This run uses the ASAP7 PDK with modified .lib files. The gates' delay, capacitance and power values were changed, so the results differ from those of the original ASAP7. The other PDK files (.lef, .gds, wire RC) are unchanged.

**src/rtl/multicycle_control_pkg.sv**
```systemverilog
// Shared encodings for the TSC multi-cycle controller: FSM states, opcode/funct
// values, datapath select encodings and the bundled control-output struct.
package multicycle_control_pkg;

  typedef enum logic [2:0] {
    S_IF   = 3'd0,
    S_ID   = 3'd1,
    S_EX   = 3'd2,
    S_MEM  = 3'd3,
    S_WB   = 3'd4,
    S_HALT = 3'd5
  } state_t;

  localparam logic [3:0] OP_BNE   = 4'd0;
  localparam logic [3:0] OP_BEQ   = 4'd1;
  localparam logic [3:0] OP_BGZ   = 4'd2;
  localparam logic [3:0] OP_BLZ   = 4'd3;
  localparam logic [3:0] OP_ADI   = 4'd4;
  localparam logic [3:0] OP_ORI   = 4'd5;
  localparam logic [3:0] OP_LHI   = 4'd6;
  localparam logic [3:0] OP_LWD   = 4'd7;
  localparam logic [3:0] OP_SWD   = 4'd8;
  localparam logic [3:0] OP_JMP   = 4'd9;
  localparam logic [3:0] OP_JAL   = 4'd10;
  localparam logic [3:0] OP_RTYPE = 4'd15;

  localparam logic [5:0] FN_ADD = 6'd0;
  localparam logic [5:0] FN_SHR = 6'd7;
  localparam logic [5:0] FN_JPR = 6'd25;
  localparam logic [5:0] FN_JRL = 6'd26;
  localparam logic [5:0] FN_WWD = 6'd28;
  localparam logic [5:0] FN_HLT = 6'd29;

  localparam logic [2:0] ALU_FUNCT = 3'd0;
  localparam logic [2:0] ALU_ADD   = 3'd1;
  localparam logic [2:0] ALU_OR    = 3'd2;
  localparam logic [2:0] ALU_LHI   = 3'd3;

  localparam logic [1:0] PC_ALU    = 2'd0;
  localparam logic [1:0] PC_ALUOUT = 2'd1;
  localparam logic [1:0] PC_JUMP   = 2'd2;
  localparam logic [1:0] PC_RS     = 2'd3;

  localparam logic [1:0] RD_RT = 2'd0;
  localparam logic [1:0] RD_RD = 2'd1;
  localparam logic [1:0] RD_R2 = 2'd2;

  localparam logic [1:0] WD_ALUOUT = 2'd0;
  localparam logic [1:0] WD_MDR    = 2'd1;
  localparam logic [1:0] WD_PC     = 2'd2;

  localparam logic [1:0] SRCB_RT  = 2'd0;
  localparam logic [1:0] SRCB_ONE = 2'd1;
  localparam logic [1:0] SRCB_IMM = 2'd2;

  typedef struct packed {
    logic       read_m;
    logic       write_m;
    logic       i_or_d;
    logic       ir_write;
    logic       pc_write;
    logic [1:0] pc_src;
    logic       reg_write;
    logic [1:0] reg_dest;
    logic [1:0] write_data_sel;
    logic       alu_src_a;
    logic [1:0] alu_src_b;
    logic [2:0] alu_op;
    logic       out_write;
  } ctl_t;

  // R-type functs 0..7 are plain ALU operations that write back rd.
  function automatic logic is_alu_funct(input logic [5:0] f);
    return f <= FN_SHR;
  endfunction

endpackage

```
**src/rtl/mc_out_decode.sv**
```systemverilog
// Moore output decode: maps the current state (plus IR fields, bcond and the
// memory ack) onto every datapath enable and mux select.
module mc_out_decode
  import multicycle_control_pkg::*;
(
  input  state_t     state,
  input  logic [3:0] opcode,
  input  logic [5:0] funct,
  input  logic       bcond,
  input  logic       input_ready,
  output ctl_t       ctl
);

  always_comb begin
    ctl = '0;
    case (state)
      S_IF: begin
        ctl.read_m    = 1'b1;
        ctl.alu_src_b = SRCB_ONE;
        ctl.alu_op    = ALU_ADD;
        ctl.ir_write  = input_ready;
        ctl.pc_write  = input_ready;
        ctl.pc_src    = PC_ALU;
      end
      S_ID: begin
        // Branch target is computed here so EX can use ALUOut as PC source.
        ctl.alu_src_b = SRCB_IMM;
        ctl.alu_op    = ALU_ADD;
        if (opcode == OP_JMP || opcode == OP_JAL) begin
          ctl.pc_write = 1'b1;
          ctl.pc_src   = PC_JUMP;
        end
        if (opcode == OP_RTYPE && (funct == FN_JPR || funct == FN_JRL)) begin
          ctl.pc_write = 1'b1;
          ctl.pc_src   = PC_RS;
        end
        if (opcode == OP_JAL || (opcode == OP_RTYPE && funct == FN_JRL)) begin
          ctl.reg_write      = 1'b1;
          ctl.reg_dest       = RD_R2;
          ctl.write_data_sel = WD_PC;
        end
      end
      S_EX: begin
        case (opcode)
          OP_BNE, OP_BEQ, OP_BGZ, OP_BLZ: begin
            ctl.alu_src_a = 1'b1;
            ctl.alu_src_b = SRCB_RT;
            ctl.alu_op    = {1'b1, opcode[1:0]};
            ctl.pc_write  = bcond;
            ctl.pc_src    = PC_ALUOUT;
          end
          OP_ADI, OP_LWD, OP_SWD, OP_ORI, OP_LHI: begin
            ctl.alu_src_a = 1'b1;
            ctl.alu_src_b = SRCB_IMM;
            ctl.alu_op    = (opcode == OP_ORI) ? ALU_OR :
                            (opcode == OP_LHI) ? ALU_LHI : ALU_ADD;
          end
          OP_RTYPE: begin
            if (funct == FN_WWD) begin
              ctl.out_write = 1'b1;
            end else if (is_alu_funct(funct)) begin
              ctl.alu_src_a = 1'b1;
              ctl.alu_src_b = SRCB_RT;
              ctl.alu_op    = ALU_FUNCT;
            end
          end
          default: ;
        endcase
      end
      S_MEM: begin
        ctl.i_or_d  = 1'b1;
        ctl.read_m  = (opcode == OP_LWD);
        ctl.write_m = (opcode == OP_SWD);
      end
      S_WB: begin
        ctl.reg_write      = 1'b1;
        ctl.reg_dest       = (opcode == OP_RTYPE) ? RD_RD : RD_RT;
        ctl.write_data_sel = (opcode == OP_LWD) ? WD_MDR : WD_ALUOUT;
      end
      default: ;
    endcase
  end

endmodule

```
**src/rtl/multicycle_control.sv**
```systemverilog
// TSC multi-cycle controller top: state register, next-state logic, retirement
// counter and halt flag; outputs come from mc_out_decode, forced low in reset.
module multicycle_control
  import multicycle_control_pkg::*;
#(
  parameter int WORD_SIZE = 16
) (
  input  logic                 clk,
  input  logic                 reset_n,
  input  logic [3:0]           opcode,
  input  logic [5:0]           funct,
  input  logic                 bcond,
  input  logic                 inputReady,
  output logic                 readM,
  output logic                 writeM,
  output logic                 IorD,
  output logic                 IRWrite,
  output logic                 PCWrite,
  output logic [1:0]           PCSrc,
  output logic                 RegWrite,
  output logic [1:0]           RegDest,
  output logic [1:0]           WriteDataSel,
  output logic                 AluSrcA,
  output logic [1:0]           AluSrcB,
  output logic [2:0]           AluOp,
  output logic                 OutWrite,
  output logic                 is_halted,
  output logic [WORD_SIZE-1:0] num_inst,
  output logic [2:0]           state
);

  state_t cur_state;
  state_t next_state;
  ctl_t   ctl_raw;
  ctl_t   ctl;
  logic   retire;

  always_ff @(posedge clk or negedge reset_n) begin
    if (!reset_n) cur_state <= S_IF;
    else          cur_state <= next_state;
  end

  always_comb begin
    next_state = cur_state;
    case (cur_state)
      S_IF: if (inputReady) next_state = S_ID;
      S_ID: begin
        if (opcode == OP_JMP || opcode == OP_JAL) begin
          next_state = S_IF;
        end else if (opcode == OP_RTYPE) begin
          if (funct == FN_HLT)
            next_state = S_HALT;
          else if (is_alu_funct(funct) || funct == FN_WWD)
            next_state = S_EX;
          else
            next_state = S_IF;  // JPR, JRL and undefined functs finish here
        end else if (opcode > OP_JAL) begin
          next_state = S_IF;    // opcodes 11-14 are NOPs
        end else begin
          next_state = S_EX;
        end
      end
      S_EX: begin
        if (opcode == OP_LWD || opcode == OP_SWD)
          next_state = S_MEM;
        else if (opcode == OP_ADI || opcode == OP_ORI || opcode == OP_LHI ||
                 (opcode == OP_RTYPE && is_alu_funct(funct)))
          next_state = S_WB;
        else
          next_state = S_IF;
      end
      S_MEM:   if (inputReady) next_state = (opcode == OP_LWD) ? S_WB : S_IF;
      S_WB:    next_state = S_IF;
      S_HALT:  next_state = S_HALT;
      default: next_state = S_IF;
    endcase
  end

  mc_out_decode u_out_decode (
    .state       (cur_state),
    .opcode      (opcode),
    .funct       (funct),
    .bcond       (bcond),
    .input_ready (inputReady),
    .ctl         (ctl_raw)
  );

  // Reset must silence the memory request even though the state reads as IF.
  always_comb begin
    ctl = reset_n ? ctl_raw : '0;
  end

  assign readM        = ctl.read_m;
  assign writeM       = ctl.write_m;
  assign IorD         = ctl.i_or_d;
  assign IRWrite      = ctl.ir_write;
  assign PCWrite      = ctl.pc_write;
  assign PCSrc        = ctl.pc_src;
  assign RegWrite     = ctl.reg_write;
  assign RegDest      = ctl.reg_dest;
  assign WriteDataSel = ctl.write_data_sel;
  assign AluSrcA      = ctl.alu_src_a;
  assign AluSrcB      = ctl.alu_src_b;
  assign AluOp        = ctl.alu_op;
  assign OutWrite     = ctl.out_write;
  assign state        = cur_state;

  assign retire = ((next_state == S_IF)   && (cur_state != S_IF)) ||
                  ((next_state == S_HALT) && (cur_state != S_HALT));

  always_ff @(posedge clk or negedge reset_n) begin
    if (!reset_n) begin
      num_inst  <= '0;
      is_halted <= 1'b0;
    end else begin
      if (retire) num_inst <= num_inst + WORD_SIZE'(1);
      is_halted <= (next_state == S_HALT);
    end
  end

endmodule

```
**config.mk**
```make
export PLATFORM = asap7
export DESIGN_NAME = multicycle_control
export DESIGN_NICKNAME = d
export VERILOG_FILES = /design/src/rtl/multicycle_control_pkg.sv /design/src/rtl/mc_out_decode.sv /design/src/rtl/multicycle_control.sv
export SDC_FILE = /design/constraint.sdc
export NUM_CORES = 1
export LEC_CHECK = 0
export BC_NLDM_LIB_FILES = /design/modified/asap7sc7p5t_AO_RVT_FF_nldm_211120.lib /design/modified/asap7sc7p5t_INVBUF_RVT_FF_nldm_220122.lib /design/modified/asap7sc7p5t_OA_RVT_FF_nldm_211120.lib /design/modified/asap7sc7p5t_SIMPLE_RVT_FF_nldm_211120.lib /design/modified/asap7sc7p5t_SEQ_RVT_FF_nldm_220123.lib
export BUFFER_PORTS_ARGS = -buffer_cell BUFx4_ASAP7_75t_R
export CAP_MARGIN = 0
export CELL_PAD_IN_SITES_DETAIL_PLACEMENT = 1
export CELL_PAD_IN_SITES_GLOBAL_PLACEMENT = 1
export CORE_MARGIN = 1
export CORE_UTILIZATION = 39
export CORNER = BC
export CTS_BUF_LIST = BUFx4_ASAP7_75t_R BUFx8_ASAP7_75t_R
export CTS_CLUSTER_DIAMETER = 10
export DETAILED_ROUTE_END_ITERATION = 10
export GPL_TIMING_DRIVEN = 0
export PLACE_DENSITY_LB_ADDON = 0.1
export SLEW_MARGIN = 20
export SYNTH_ARGS = -nofsm -noshare
export SYNTH_HDL_FRONTEND = slang
export SYNTH_SLANG_ARGS = --single-unit
```
**constraint.sdc**
```tcl
# times in ps, capacitances in fF
create_clock -name clk -period 320 [get_ports clk]
set_input_delay 0 -clock clk [delete_from_list [all_inputs] [get_ports clk]]
set_output_delay 0 -clock clk [all_outputs]
set_load 2 [all_outputs]
```
**asap7_excerpts/config.mk**
```make
# Excerpt of asap7/config.mk
# A value set with ?= is a default, which the design's own settings replace.
export DONT_USE_CELLS          = *x1p*_ASAP7* *xp*_ASAP7*
export DONT_USE_CELLS          += SDF* ICG*
export PLACE_DENSITY ?= 0.60
export MIN_ROUTING_LAYER       ?= M2
export MIN_CLK_ROUTING_LAYER   ?= M4
export MAX_ROUTING_LAYER       ?= M7
```
**asap7_excerpts/tech.lef**
```lef
# Excerpt of asap7/lef/asap7_tech_1x_201209.lef
LAYER M1
  TYPE ROUTING ;
  DIRECTION VERTICAL ;
  PITCH 0.036 ;
  WIDTH 0.018 ;
END M1
LAYER M2
  TYPE ROUTING ;
  DIRECTION HORIZONTAL ;
  WIDTH 0.018 ;
  PITCH 0.045 0.036 ;
END M2
LAYER M3
  TYPE ROUTING ;
  DIRECTION VERTICAL ;
  PITCH 0.036 ;
  WIDTH 0.018 ;
END M3
LAYER M4
  TYPE ROUTING ;
  DIRECTION HORIZONTAL ;
  PITCH 0.048 ;
  WIDTH 0.024 ;
END M4
LAYER M5
  TYPE ROUTING ;
  DIRECTION VERTICAL ;
  PITCH 0.048 ;
  WIDTH 0.024 ;
END M5
LAYER M6
  TYPE ROUTING ;
  DIRECTION HORIZONTAL ;
  PITCH 0.064 ;
  WIDTH 0.032 ;
END M6
LAYER M7
  TYPE ROUTING ;
  DIRECTION VERTICAL ;
  PITCH 0.064 ;
  WIDTH 0.032 ;
  TYPE ROUTING ;
  DIRECTION VERTICAL ;
END M7
# Excerpt of asap7/lef/asap7sc7p5t_28_R_1x_220121a.lef
SITE asap7sc7p5t
  CLASS CORE ;
  SIZE 0.054 BY 0.270 ;
END asap7sc7p5t
```
**asap7_excerpts/setRC.tcl**
```tcl
# Excerpt of asap7/setRC.tcl
# kohm/um and fF/um, for estimates until the routed wires are extracted.
set_layer_rc -layer M2 -resistance 4.62311E-02 -capacitance 1.84542E-01
set_layer_rc -layer M3 -resistance 3.63251E-02 -capacitance 1.53955E-01
set_layer_rc -layer M4 -resistance 2.03083E-02 -capacitance 1.89434E-01
set_layer_rc -layer M5 -resistance 1.93005E-02 -capacitance 1.71593E-01
set_layer_rc -layer M6 -resistance 1.18619E-02 -capacitance 1.76146E-01
set_layer_rc -layer M7 -resistance 1.25311E-02 -capacitance 1.47030E-01
set_wire_rc -signal -resistance 3.23151E-02 -capacitance 1.73323E-01
set_wire_rc -clock -resistance 5.13971E-02 -capacitance 1.44549E-01
```
**asap7_excerpts/modified/cells.lib**
```liberty
/* modified .lib (not the original values) */
/* Excerpt of the modified library that the flow read. Cells: for some kinds of gate, the type with
   the most instances after synthesis (run 1). Some cells of the worst setup path after synthesis
   (run 1) are included. Delay tables are given for some arcs of that path, cut to the rows and
   columns near its slews and loads. Of an arc's conditions, only those that set its delay on the
   path are kept. The other tables are samples, cut to their first index points. All files have the
   units and conditions of the first. Everything else is left out. */
/* /design/modified/asap7sc7p5t_AO_RVT_FF_nldm_211120.lib (modified) */
library (asap7sc7p5t_AO_RVT_FF_nldm_211120) {
  delay_model : table_lookup;
  capacitive_load_unit (1,ff);
  leakage_power_unit : "1pW";
  time_unit : "1ps";
  voltage_unit : "1V";
  nom_voltage : 0.77;
  lu_table_template (delay_template_7x7_x1) {
    variable_1 : input_net_transition;
    variable_2 : total_output_net_capacitance;
  }
  cell (AO21x1_ASAP7_75t_R) {
    area : 0.08748;
    leakage_power () {
      value : 84.4756;
    }
    pin (Y) {
      direction : output;
      function : "(A1 * A2) + (B)";
      timing () {
        related_pin : "A1";
        timing_sense : positive_unate;
        timing_type : combinational;
        cell_rise (delay_template_7x7_x1) {
          index_1 ("5, 10");
          index_2 ("0.72, 1.44, 2.88");
          values ( \
            "9.8444, 11.6605, 14.9134", \
            "10.5454, 12.3644, 15.613" \
          );
        }
      }
    }
    pin (A1) {
      direction : input;
      capacitance : 0.706809;
    }
    pin (A2) {
      direction : input;
      capacitance : 0.722957;
    }
    pin (B) {
      direction : input;
      capacitance : 0.723288;
    }
  }
}
/* /design/modified/asap7sc7p5t_INVBUF_RVT_FF_nldm_220122.lib (modified) */
library (asap7sc7p5t_INVBUF_RVT_FF_nldm_211120) {
  lu_table_template (delay_template_7x7_x1) {
    variable_1 : input_net_transition;
    variable_2 : total_output_net_capacitance;
  }
  power_lut_template (power_template_7x7_x1) {
    variable_1 : input_transition_time;
    variable_2 : total_output_net_capacitance;
  }
  cell (BUFx2_ASAP7_75t_R) {
    area : 0.0729;
    leakage_power () {
      value : 98.2858;
    }
    pin (Y) {
      direction : output;
      function : "A";
      internal_power () {
        related_pin : "A";
        rise_power (power_template_7x7_x1) {
          index_1 ("5, 10");
          index_2 ("1.44, 2.88");
          values ( \
            "0.150956, 0.157845", \
            "0.146437, 0.152436" \
          );
        }
      }
    }
    pin (A) {
      direction : input;
      capacitance : 0.588583;
    }
  }
  cell (BUFx3_ASAP7_75t_R) {
    area : 0.08748;
    pin (Y) {
      direction : output;
      function : "A";
      timing () {
        related_pin : "A";
        timing_sense : positive_unate;
        timing_type : combinational;
        cell_fall (delay_template_7x7_x1) {
          index_1 ("10, 20, 40");
          index_2 ("2.88, 5.76, 11.52");
          values ( \
            "14.7848, 17.386, 21.9936", \
            "17.742, 20.3482, 24.9681", \
            "22.2658, 24.9875, 29.6983" \
          );
        }
      }
    }
    pin (A) {
      direction : input;
      capacitance : 0.707383;
    }
  }
  cell (INVx1_ASAP7_75t_R) {
    area : 0.04374;
    leakage_power () {
      value : 50.5551;
    }
    pin (Y) {
      direction : output;
      function : "!A";
      timing () {
        related_pin : "A";
        timing_sense : negative_unate;
        timing_type : combinational;
        cell_rise (delay_template_7x7_x1) {
          index_1 ("5, 10");
          index_2 ("0.72, 1.44, 2.88");
          values ( \
            "5.76583, 7.9582, 12.2512", \
            "7.40664, 9.8251, 14.0988" \
          );
        }
      }
    }
    pin (A) {
      direction : input;
      capacitance : 0.629019;
    }
  }
}
/* /design/modified/asap7sc7p5t_OA_RVT_FF_nldm_211120.lib (modified) */
library (asap7sc7p5t_OA_RVT_FF_nldm_211120) {
  lu_table_template (delay_template_7x7_x1) {
    variable_1 : input_net_transition;
    variable_2 : total_output_net_capacitance;
  }
  cell (OA211x2_ASAP7_75t_R) {
    area : 0.11664;
    pin (Y) {
      direction : output;
      function : "(A1 * B * C) + (A2 * B * C)";
      timing () {
        related_pin : "B";
        timing_sense : positive_unate;
        timing_type : combinational;
        when : "(A1 * A2 * C)";
        cell_fall (delay_template_7x7_x1) {
          index_1 ("5, 10, 20");
          index_2 ("1.44, 2.88");
          values ( \
            "37.3335, 41.5367", \
            "39.6456, 43.8439", \
            "44.212, 48.4164" \
          );
        }
      }
    }
    pin (A1) {
      direction : input;
      capacitance : 0.562813;
    }
    pin (A2) {
      direction : input;
      capacitance : 0.593236;
    }
    pin (B) {
      direction : input;
      capacitance : 0.454498;
    }
    pin (C) {
      direction : input;
      capacitance : 0.465151;
    }
  }
  cell (OA21x2_ASAP7_75t_R) {
    area : 0.10206;
    leakage_power () {
      value : 93.5305;
    }
    pin (Y) {
      direction : output;
      function : "(A1 * B) + (A2 * B)";
    }
    pin (A1) {
      direction : input;
      capacitance : 0.643091;
    }
    pin (A2) {
      direction : input;
      capacitance : 0.67443;
    }
    pin (B) {
      direction : input;
      capacitance : 0.661774;
    }
  }
}
/* /design/modified/asap7sc7p5t_SIMPLE_RVT_FF_nldm_211120.lib (modified) */
library (asap7sc7p5t_SIMPLE_RVT_FF_nldm_250407) {
  lu_table_template (delay_template_7x7) {
    variable_1 : input_net_transition;
    variable_2 : total_output_net_capacitance;
  }
  power_lut_template (power_template_7x7) {
    variable_1 : input_transition_time;
    variable_2 : total_output_net_capacitance;
  }
  cell (AND3x1_ASAP7_75t_R) {
    area : 0.08748;
    cell_leakage_power : 69.6409;
    leakage_power () {
      value : 69.6409;
    }
    pin (Y) {
      direction : output;
      function : "(A * B * C)";
    }
    pin (A) {
      direction : input;
      capacitance : 0.783986;
    }
    pin (B) {
      direction : input;
      capacitance : 0.734936;
    }
    pin (C) {
      direction : input;
      capacitance : 0.7745;
    }
  }
  cell (AND3x2_ASAP7_75t_R) {
    area : 0.10206;
    pin (Y) {
      direction : output;
      function : "(A * B * C)";
      timing () {
        related_pin : "C";
        timing_sense : positive_unate;
        timing_type : combinational;
        cell_fall (delay_template_7x7) {
          index_1 ("10, 20");
          index_2 ("1.44, 2.88");
          values ( \
            "20.788, 23.7849", \
            "25.265, 28.2656" \
          );
        }
      }
    }
    pin (A) {
      direction : input;
      capacitance : 0.784951;
    }
    pin (B) {
      direction : input;
      capacitance : 0.734802;
    }
    pin (C) {
      direction : input;
      capacitance : 0.774622;
    }
  }
  cell (NAND3x1_ASAP7_75t_R) {
    area : 0.16038;
    cell_leakage_power : 111.346;
    leakage_power () {
      value : 111.346;
    }
    pin (Y) {
      direction : output;
      function : "(!A) + (!B) + (!C)";
      timing () {
        related_pin : "A";
        timing_sense : negative_unate;
        timing_type : combinational;
        cell_rise (delay_template_7x7) {
          index_1 ("5, 10, 20");
          index_2 ("0.72, 1.44");
          values ( \
            "5.70369, 7.42939", \
            "6.98319, 8.66744", \
            "8.95352, 11.0935" \
          );
        }
      }
      internal_power () {
        related_pin : "C";
        rise_power (power_template_7x7) {
          index_1 ("5, 10, 20");
          index_2 ("0.72, 1.44");
          values ( \
            "0.960213, 0.962062", \
            "0.944959, 0.946681", \
            "0.933851, 0.93551" \
          );
        }
      }
    }
    pin (A) {
      direction : input;
      capacitance : 1.47751;
    }
    pin (B) {
      direction : input;
      capacitance : 1.43724;
    }
    pin (C) {
      direction : input;
      capacitance : 1.38675;
    }
  }
  cell (NOR2x1_ASAP7_75t_R) {
    area : 0.08748;
    cell_leakage_power : 67.4332;
    leakage_power () {
      value : 67.4332;
    }
    pin (Y) {
      direction : output;
      function : "(!A * !B)";
      timing () {
        related_pin : "A";
        timing_sense : negative_unate;
        timing_type : combinational;
        cell_rise (delay_template_7x7) {
          index_1 ("5, 10, 20");
          index_2 ("0.72, 1.44");
          values ( \
            "8.03138, 10.2675", \
            "9.47399, 11.7814", \
            "11.3325, 14.0836" \
          );
        }
      }
    }
    pin (A) {
      direction : input;
      capacitance : 1.06765;
    }
    pin (B) {
      direction : input;
      capacitance : 1.08211;
    }
  }
  cell (OR3x1_ASAP7_75t_R) {
    area : 0.08748;
    cell_leakage_power : 58.2454;
    leakage_power () {
      value : 58.2454;
    }
    pin (Y) {
      direction : output;
      function : "(A) + (B) + (C)";
      timing () {
        related_pin : "B";
        timing_sense : positive_unate;
        timing_type : combinational;
        cell_fall (delay_template_7x7) {
          index_1 ("10, 20");
          index_2 ("0.72, 1.44");
          values ( \
            "30.4122, 34.2489", \
            "33.7122, 37.5457" \
          );
        }
      }
    }
    pin (A) {
      direction : input;
      capacitance : 0.575252;
    }
    pin (B) {
      direction : input;
      capacitance : 0.539605;
    }
    pin (C) {
      direction : input;
      capacitance : 0.568716;
    }
  }
  cell (TIEHIx1_ASAP7_75t_R) {
    area : 0.04374;
    cell_leakage_power : 0.812955;
    leakage_power () {
      value : 0.812955;
    }
    pin (H) {
      direction : output;
      function : "1";
    }
  }
  cell (XNOR2x2_ASAP7_75t_R) {
    area : 0.16038;
    cell_leakage_power : 115.774;
    leakage_power () {
      value : 115.774;
    }
    pin (Y) {
      direction : output;
      function : "(A * B) + (!A * !B)";
      timing () {
        related_pin : "A";
        timing_sense : non_unate;
        timing_type : combinational;
        cell_rise (delay_template_7x7) {
          index_1 ("5, 10");
          index_2 ("1.44, 2.88");
          values ( \
            "17.2103, 19.0922", \
            "18.1693, 20.0557" \
          );
        }
      }
    }
    pin (A) {
      direction : input;
      capacitance : 1.04977;
    }
    pin (B) {
      direction : input;
      capacitance : 0.98391;
    }
  }
}
/* /design/modified/asap7sc7p5t_SEQ_RVT_FF_nldm_220123.lib (modified) */
library (asap7sc7p5t_SEQ_RVT_FF_nldm_220123) {
  lu_table_template (delay_template_7x7) {
    variable_1 : input_net_transition;
    variable_2 : total_output_net_capacitance;
  }
  power_lut_template (passive_power_template_7x1) {
    variable_1 : input_transition_time;
  }
  cell (DFFASRHQNx1_ASAP7_75t_R) {
    area : 0.37908;
    leakage_power () {
      value : 177.324;
    }
    pin (QN) {
      direction : output;
      function : "IQN";
      timing () {
        related_pin : "CLK";
        timing_sense : non_unate;
        timing_type : rising_edge;
        cell_fall (delay_template_7x7) {
          index_1 ("5, 10");
          index_2 ("2.88, 5.76");
          values ( \
            "44.8863, 54.1343", \
            "46.3627, 55.6079" \
          );
        }
      }
    }
    pin (CLK) {
      direction : input;
      capacitance : 0.583656;
      internal_power () {
        when : "(!D * !RESETN * !SETN * !QN)";
        rise_power (passive_power_template_7x1) {
          index_1 ("5, 10");
          values ( \
            "0.197355, 0.194499" \
          );
        }
      }
    }
    pin (D) {
      direction : input;
      capacitance : 0.723178;
    }
    pin (RESETN) {
      direction : input;
      capacitance : 0.931374;
    }
    pin (SETN) {
      direction : input;
      capacitance : 1.35077;
    }
    ff (IQN,IQNN) {
      clear : "!SETN";
      clocked_on : "CLK";
      next_state : "!D";
      preset : "!RESETN";
    }
  }
}
```
# results with the modified .lib
=== The excerpt's cells in the synthesized netlist (run 1) ===
{| class="wikitable"
|+ Instances and area
! cell !! count !! total area (um^2)
|-
| INVx1 || 29 || 1.268
|-
| NAND3x1 || 24 || 3.849
|-
| BUFx2 || 24 || 1.750
|-
| DFFASRHQNx1 || 20 || 7.582
|-
| OR3x1 || 20 || 1.750
|-
| AND3x1 || 16 || 1.400
|-
| OA21x2 || 10 || 1.021
|-
| AO21x1 || 6 || 0.525
|-
| BUFx3 || 5 || 0.437
|-
| OA211x2 || 4 || 0.467
|-
| NOR2x1 || 4 || 0.350
|-
| XNOR2x2 || 3 || 0.481
|-
| AND3x2 || 1 || 0.102
|-
| TIEHIx1 || 1 || 0.044
|-
| types not in the excerpt (16) || 89 || 9.448
|-
| all cells || 256 || 30.472
|}

=== Cell delays on the worst setup path before layout (run 1) ===
No wires, ideal clock.

* Path type: register to register
* Clock arrival at the launching flip-flop: 0.0 ps

{| class="wikitable"
|+ Arcs
! cell !! arc !! edge in and out !! input slew (ps) !! fanout !! load capacitance (fF) !! cell delay (ps) !! output arrival (ps)
|-
| DFFASRHQNx1 || CLK -> QN || rise -> fall || 0.0 || 6 || 3.90 || 46.7 || 46.7
|-
| OR5x1 || E -> Y || fall -> fall || 30.4 || 1 || 0.71 || 52.5 || 99.1
|-
| BUFx3 || A -> Y || fall -> fall || 17.4 || 8 || 5.96 || 19.7 || 118.9
|-
| OR5x1 || D -> Y || fall -> fall || 12.7 || 1 || 0.71 || 48.5 || 167.4
|-
| BUFx3 || A -> Y || fall -> fall || 17.0 || 8 || 5.61 || 19.3 || 186.7
|-
| OR3x1 || C -> Y || fall -> fall || 12.2 || 1 || 0.71 || 31.4 || 218.2
|-
| BUFx3 || A -> Y || fall -> fall || 13.0 || 10 || 7.29 || 19.5 || 237.7
|-
| OR3x1 || B -> Y || fall -> fall || 14.7 || 1 || 0.45 || 30.5 || 268.2
|-
| OA211x2 || B -> Y || fall -> fall || 11.1 || 1 || 0.76 || 38.2 || 306.3
|-
| AND3x2 || C -> Y || fall -> fall || 13.9 || 1 || 0.72 || 21.0 || 327.4
|}

* Arrival time: 327.4 ps
* Data required time: 314.8 ps
* Path slack: -12.6 ps

# results with the modified .lib
==> run summary, run 1 <==
DRT Pass-1 Iters = 3
CP endpoint kind = flip-flop
Seq cells post-synth = 20
Routed WL per cell = 1.93 um
sw frac = 0.565
site row count = 32
final-stage net count = 357
Max Cap Viol = 0
Worst EP arrival = 351 ps
vias in the first global route = 2647
Clock Sink Count = 20
peak supply drop = 0.00339 V
Initial DRC Count = 76
Final Util = 0.524
worst-skew pair later-pin latency = 39 ps
Synth top area share = 0.249
minimum clock period = 314 ps
H-Tree Depth = 1
CTS tree = done
io pins = 53
register area share after synthesis = 0.249
Post-Syn Area = 30.5 sq um
final setup violation count = 0
Vias = 2719
RePlAce Congestion = 0.541
# port buffers = 50
RR Startpoint = num_inst[7]
GR Util All Layers = 0.0804
largest area contributor in the synthesized netlist = DFFASRHQNx1
area grow syn2layout = 30.7%
Worst R2R Path Depth = 9
largest fanout on the critical path = 9
Slew Viols, Final = 0
clk root buf = BUFx4
Cell variety after synth = 30
synth warn = 1
placed instance count = 389
M4 WL = 59 um
CTS Buf Count = 3
Crit Path Class = reg2reg
CTS clk-pin slew, worst paths = 19 ps
largest cells by area after synthesis = DFFASRHQNx1 (25%), NAND3x1 (13%), BUFx2 (5.7%), OR3x1 (5.7%), AND3x1 (4.6%)
Worst EP required = 357 ps
cell internal pwr = 0.207 mW
Ant. Diodes = 0
Design Area, Final = 39.8 sq um
WL M3 = 389 um
Hold Path Class = in2async
leakage power total = 25.9 nW
hold_ws = 1.91 ps
Placed Area = 38.3 sq um
M2 wire length = 312 um
total grt overflow = 0
final std cells w/o fill = 405
CTS max path bufs = 2
Post-Synthesis Cells = 256
CP Launch Type = flip-flop
CP Launch Point = num_inst[7]
chip width = 10.8 um
pin count of the biggest net entering global routing = 21
DRT antenna net count = 0
Avg Vias per Cell = 6.71
Detailed Place HPWL = 568 um
status = complete, no violations
Initial Utilization = 0.401
final wirelength = 781 um
Slew headroom = 0.775
fin crit share = 0.980
overall die area = 117 sq um
share of total power in the clock network = 0.103
# DRC = 0
first-pass GRT wire length = 1270 um
power density cells = 12000 nW/um^2
Die Y = 10.8 um
Fmax = 3.19 GHz
Least-Margin Pin Slew = 72.1 ps
layout cell share with drive strength beyond 1 = 0.399
Clock Skew = 2.69 ps
Pwr Total = 0.477 mW
Core Area = 76.0 sq um
Comb pwr share = 0.771
FILL cells = 561
Seq pwr share = 0.126
Hold Vio Cnt, Final = 0
flop-to-flop setup slack = 6 ps
sw power = 0.270 mW
mean post-synth cell area = 0.119 sq um
==> what timing repair did <==
action,4_1_cts,5_1_grt
setup endpoints to repair,7,10
setup buffers,4,7
resized for setup,0,3
pin swaps,1,2
hold buffers,2,0
endpoints found under the hold margin,20,0
==> power groups by stage <==
stage | Clock, mW | Sequential (mW) | Combinational [mW]
5_1_grt | 0.0515 | 0.0609 | 0.384
2_1_floorplan | 0 | 0.0619 | 0.259
6_report | 0.0492 | 0.0600 | 0.368
3_5_place_dp | 0 | 0.0645 | 0.333
4_1_cts | 0.0494 | 0.0634 | 0.339
3_3_place_gp | 0 | 0.0641 | 0.329
==> critical path, stage by stage, from the launching register on <==
cell	delay [ps]
DFFASRHQNx1	39
BUFx2	25
OR3x1	45
OR5x1	52
BUFx3	16
OR3x1	28
BUFx3	16
OR3x1	28
OA211x2	41
AND3x2	20
==> layer usage <==
layer	share of wire	GRT usage	vias to the layer above
M1	-	-	1061
M2	0.40	0.188	1473
M3	0.50	0.163	148
M4	0.076	0.0207	37
M5	0.026	0.0174	0
M6	0	0	0
M7	0	0	-
==> metrics by stage <==
stage               worst slack (ps)  TNS, ps
finish                          6.33        0
global route                  -0.115   -0.115
CTS                            0.458        0
detailed placement             -15.0    -46.3
global placement               -13.3    -34.5
floorplan                      -4.85    -4.85
==> sequential cells by signal (all words and copies together) (netlist names) <==
signal / count
num_inst: 16
state: 3
is_halted: 1
==> logic make-up (layout without fill, tap and decap cells) <==
family | count (synthesis) | after routing | synth area share
AO/OA/AOI/OAI | 33 | 33 | 0.124
XOR/XNOR | 4 | 4 | 0.0211
other | 1 | 20 | 0.00144
AND/OR/NAND/NOR | 138 | 138 | 0.483
buffers and inverters | 60 | 126 | 0.122
flip-flops | 20 | 20 | 0.249
==> synthesized netlist by cell type <==
cell type,number
INVx1,29
BUFx2,24
NAND3x1,24
DFFASRHQNx1,20
OR3x1,20
AND3x1,16
NAND2x1,15
AND2x2,12
AND4x1,12
AND5x1,11
OR4x1,11
OA21x2,10
OAI21x1,7
AO21x1,6
OR2x2,6
BUFx3,5
NOR2x1,4
OA211x2,4
OR5x1,4
AO221x1,3
XNOR2x2,3
AOI221x1,2
AND3x2,1
AND4x2,1
AO32x1,1
BUFx4,1
BUFx6f,1
NOR3x1,1
TIEHIx1,1
XOR2x2,1
==> area by class of cell <==
cell class,count,area (sq um),area share
repair buffers,63,6.27,0.157
flip-flops and latches,20,7.58,0.190
inverters,29,1.28,0.0322
plain buffers,31,2.49,0.0626
tie cells,20,0.875,0.0220
clock buffers,3,0.306,0.00769
multi-input cells,175,19.1,0.481
well taps,64,1.87,0.0469
==> worst paths after layout <==
check	to
min in group clk	is_halted
hold reg to reg	num_inst[9]
setup / recovery	num_inst[14]
setup reg to reg	num_inst[14]
max in group asynchronous	num_inst[14]
hold / removal	num_inst[3]
==> cells in the final DEF (no fill, tap or decap), drive strengths merged <==
master	count
OR5	4
AND2	12
NOR3	1
AO21	6
OR2	6
TIEHI	20
XNOR2	3
XOR2	1
DFFASRHQN	20
AO221	3
BUF	97
AND3	17
AND4	13
NAND3	24
OA21	10
AO32	1
OR3	20
OR4	11
NAND2	15
AND5	11
NOR2	4
OAI21	7
AOI221	2
INV	29
OA211	4
(Power assumes the default switching activity.)
==> inputs of run 2 (changes only) <==
--- a/config.mk
+++ b/config.mk
@@ -10,6 +10,7 @@
 export CAP_MARGIN = 0
 export CELL_PAD_IN_SITES_DETAIL_PLACEMENT = 1
 export CELL_PAD_IN_SITES_GLOBAL_PLACEMENT = 1
+export CORE_ASPECT_RATIO = 1.4
 export CORE_MARGIN = 1
 export CORE_UTILIZATION = 39
 export CORNER = BC
# results with the modified .lib
==> run summary, run 2 (synthesis gave the netlist of run 1 again) <==
overall die area = 118 sq um
Worst EP required = 357 ps
RR Startpoint = num_inst[3]
Final Util = 0.536
Avg Vias per Cell = 6.44
RePlAce Congestion = 0.563
Detailed Place HPWL = 605 um
leakage power total = 26.7 nW
Slew headroom = 0.762
Pwr Total = 0.480 mW
hold_ws = -1.27 ps
Hold Path Class = in2async
Routed WL per cell = 1.89 um
CTS clk-pin slew, worst paths = 21 ps
final-stage net count = 362
Max Cap Viol = 0
chip width = 9.47 um
GR Util All Layers = 0.0833
Worst EP arrival = 353 ps
io pins = 53
CP Launch Point = num_inst[3]
final wirelength = 799 um
Vias = 2723
Ant. Diodes = 0
RSZ-0062 raised after global routing = true
Clock Sink Count = 20
Hold Vio Cnt, Final = 1
CP Launch Type = flip-flop
DRT antenna net count = 0
DRT Pass-1 Iters = 3
commonest non-fill, non-tap cell in the layout = BUFx4
worst-skew pair later-pin latency = 40 ps
site row count = 38
pin count of the biggest net entering global routing = 21
Die Y = 12.5 um
WL M3 = 457 um
# DRC = 0
minimum clock period = 316 ps
fin crit share = 0.989
area grow syn2layout = 33.5%
largest register by flop count = num_inst
# port buffers = 50
Placed Area = 38.6 sq um
max reg flops = 16
first-pass GRT wire length = 1270 um
H-Tree Depth = 1
Design Area, Final = 40.7 sq um
total grt overflow = 0
status = complete, but fails checks
CTS max path bufs = 2
setup TNS = 0 ps
Clock Skew = 2.86 ps
M4 WL = 53 um
CTS tree = done
Slew Viols, Final = 0
Core Area = 75.9 sq um
vias in the first global route = 2689
Least-Margin Pin Slew = 76.0 ps
CP endpoint kind = flip-flop
final setup violation count = 0
CTS Buf Count = 3
largest fanout on the critical path = 5
layout cell share with drive strength beyond 1 = 0.409
Initial Utilization = 0.401
peak supply drop = 0.00295 V
clk root buf = BUFx4
commonest cells after routing, fill and taps aside = BUFx4 (54), INVx1 (28), BUFx2 (25), NAND3x1 (24)
Initial DRC Count = 44
power density cells = 11800 nW/um^2
M2 wire length = 271 um
Fmax = 3.16 GHz
Crit Path Class = reg2reg
failing checks = negative hold slack
==> run 2: cell count changes in the layout (fill, tap and decap cells not counted), sizes merged <==
cell  previous run  this run
INV             29        30
BUF             97       102
==> run 2: layout make-up <==
type                    count  area [sq um]
fillers                   602          35.2
multi-input cells         175          19.1
flip-flops and latches     20          7.58
repair buffers             69          6.79
plain buffers              30          2.39
well taps                  76          2.22
inverters                  29          1.28
tie cells                  20         0.875
clock buffers               3         0.306
clock inverters             1        0.0875
==> run 2: per-stage QoR <==
step / setup slack [ps] / hold WS (ps) / cells
floorplan: -4.85 / -16.2 / 275
global placement: -14.2 / 10.5 / 401
detailed placement: -15.5 / 10.5 / 401
CTS: 1.14 / 1.51 / 412
global route: -4.36 / 1.83 / 423
finish: 3.66 / -1.27 / 423
==> run 2: what timing repair did <==
action                                 CTS  global route
gates resized for setup                  2             1
hold buffers                             2             0
setup buffers                            5            12
endpoints found under the hold margin   20             0
setup endpoints to repair                9             8
pin swaps                                2             7
==> run 2: final timing paths <==
| check | to | depth (start not counted) | slack (ps) |
|---|---|---|---|
| max | num_inst[14] | 8 | 4 |
| min | state[2] | 3 | -1 |
| max reg2reg | num_inst[14] | 8 | 4 |
| min reg2reg | num_inst[14] | 2 | 61 |
| max in group asynchronous | num_inst[15] | 3 | 301 |
| min in group clk | is_halted | 4 | 7 |
==> run 2: critical path, cell delays in order, from the launching register on <==
cell         delay, ps
DFFASRHQNx1         49
OR5x1               52
BUFx3               18
OR5x1               49
OR3x1               35
BUFx3               17
OR3x1               31
OA211x2             39
AND3x2              21
==> run 2: layer usage <==
metal,global-route usage,vias to the layer above,part of all wire
M5,0.0174,0,0.021
M7,0,-,0
M2,0.149,1524,0.34
M3,0.206,107,0.57
M4,0.0249,20,0.066
M6,0,0,0
M1,-,1072,-
==> run 2: power breakdown <==
group          leakage, nW  internal, mW  switching, mW
registers             1.91        0.0480        0.00788
logic                 24.4         0.142          0.226
clock network        0.359        0.0166         0.0388
total                 26.7         0.207          0.273
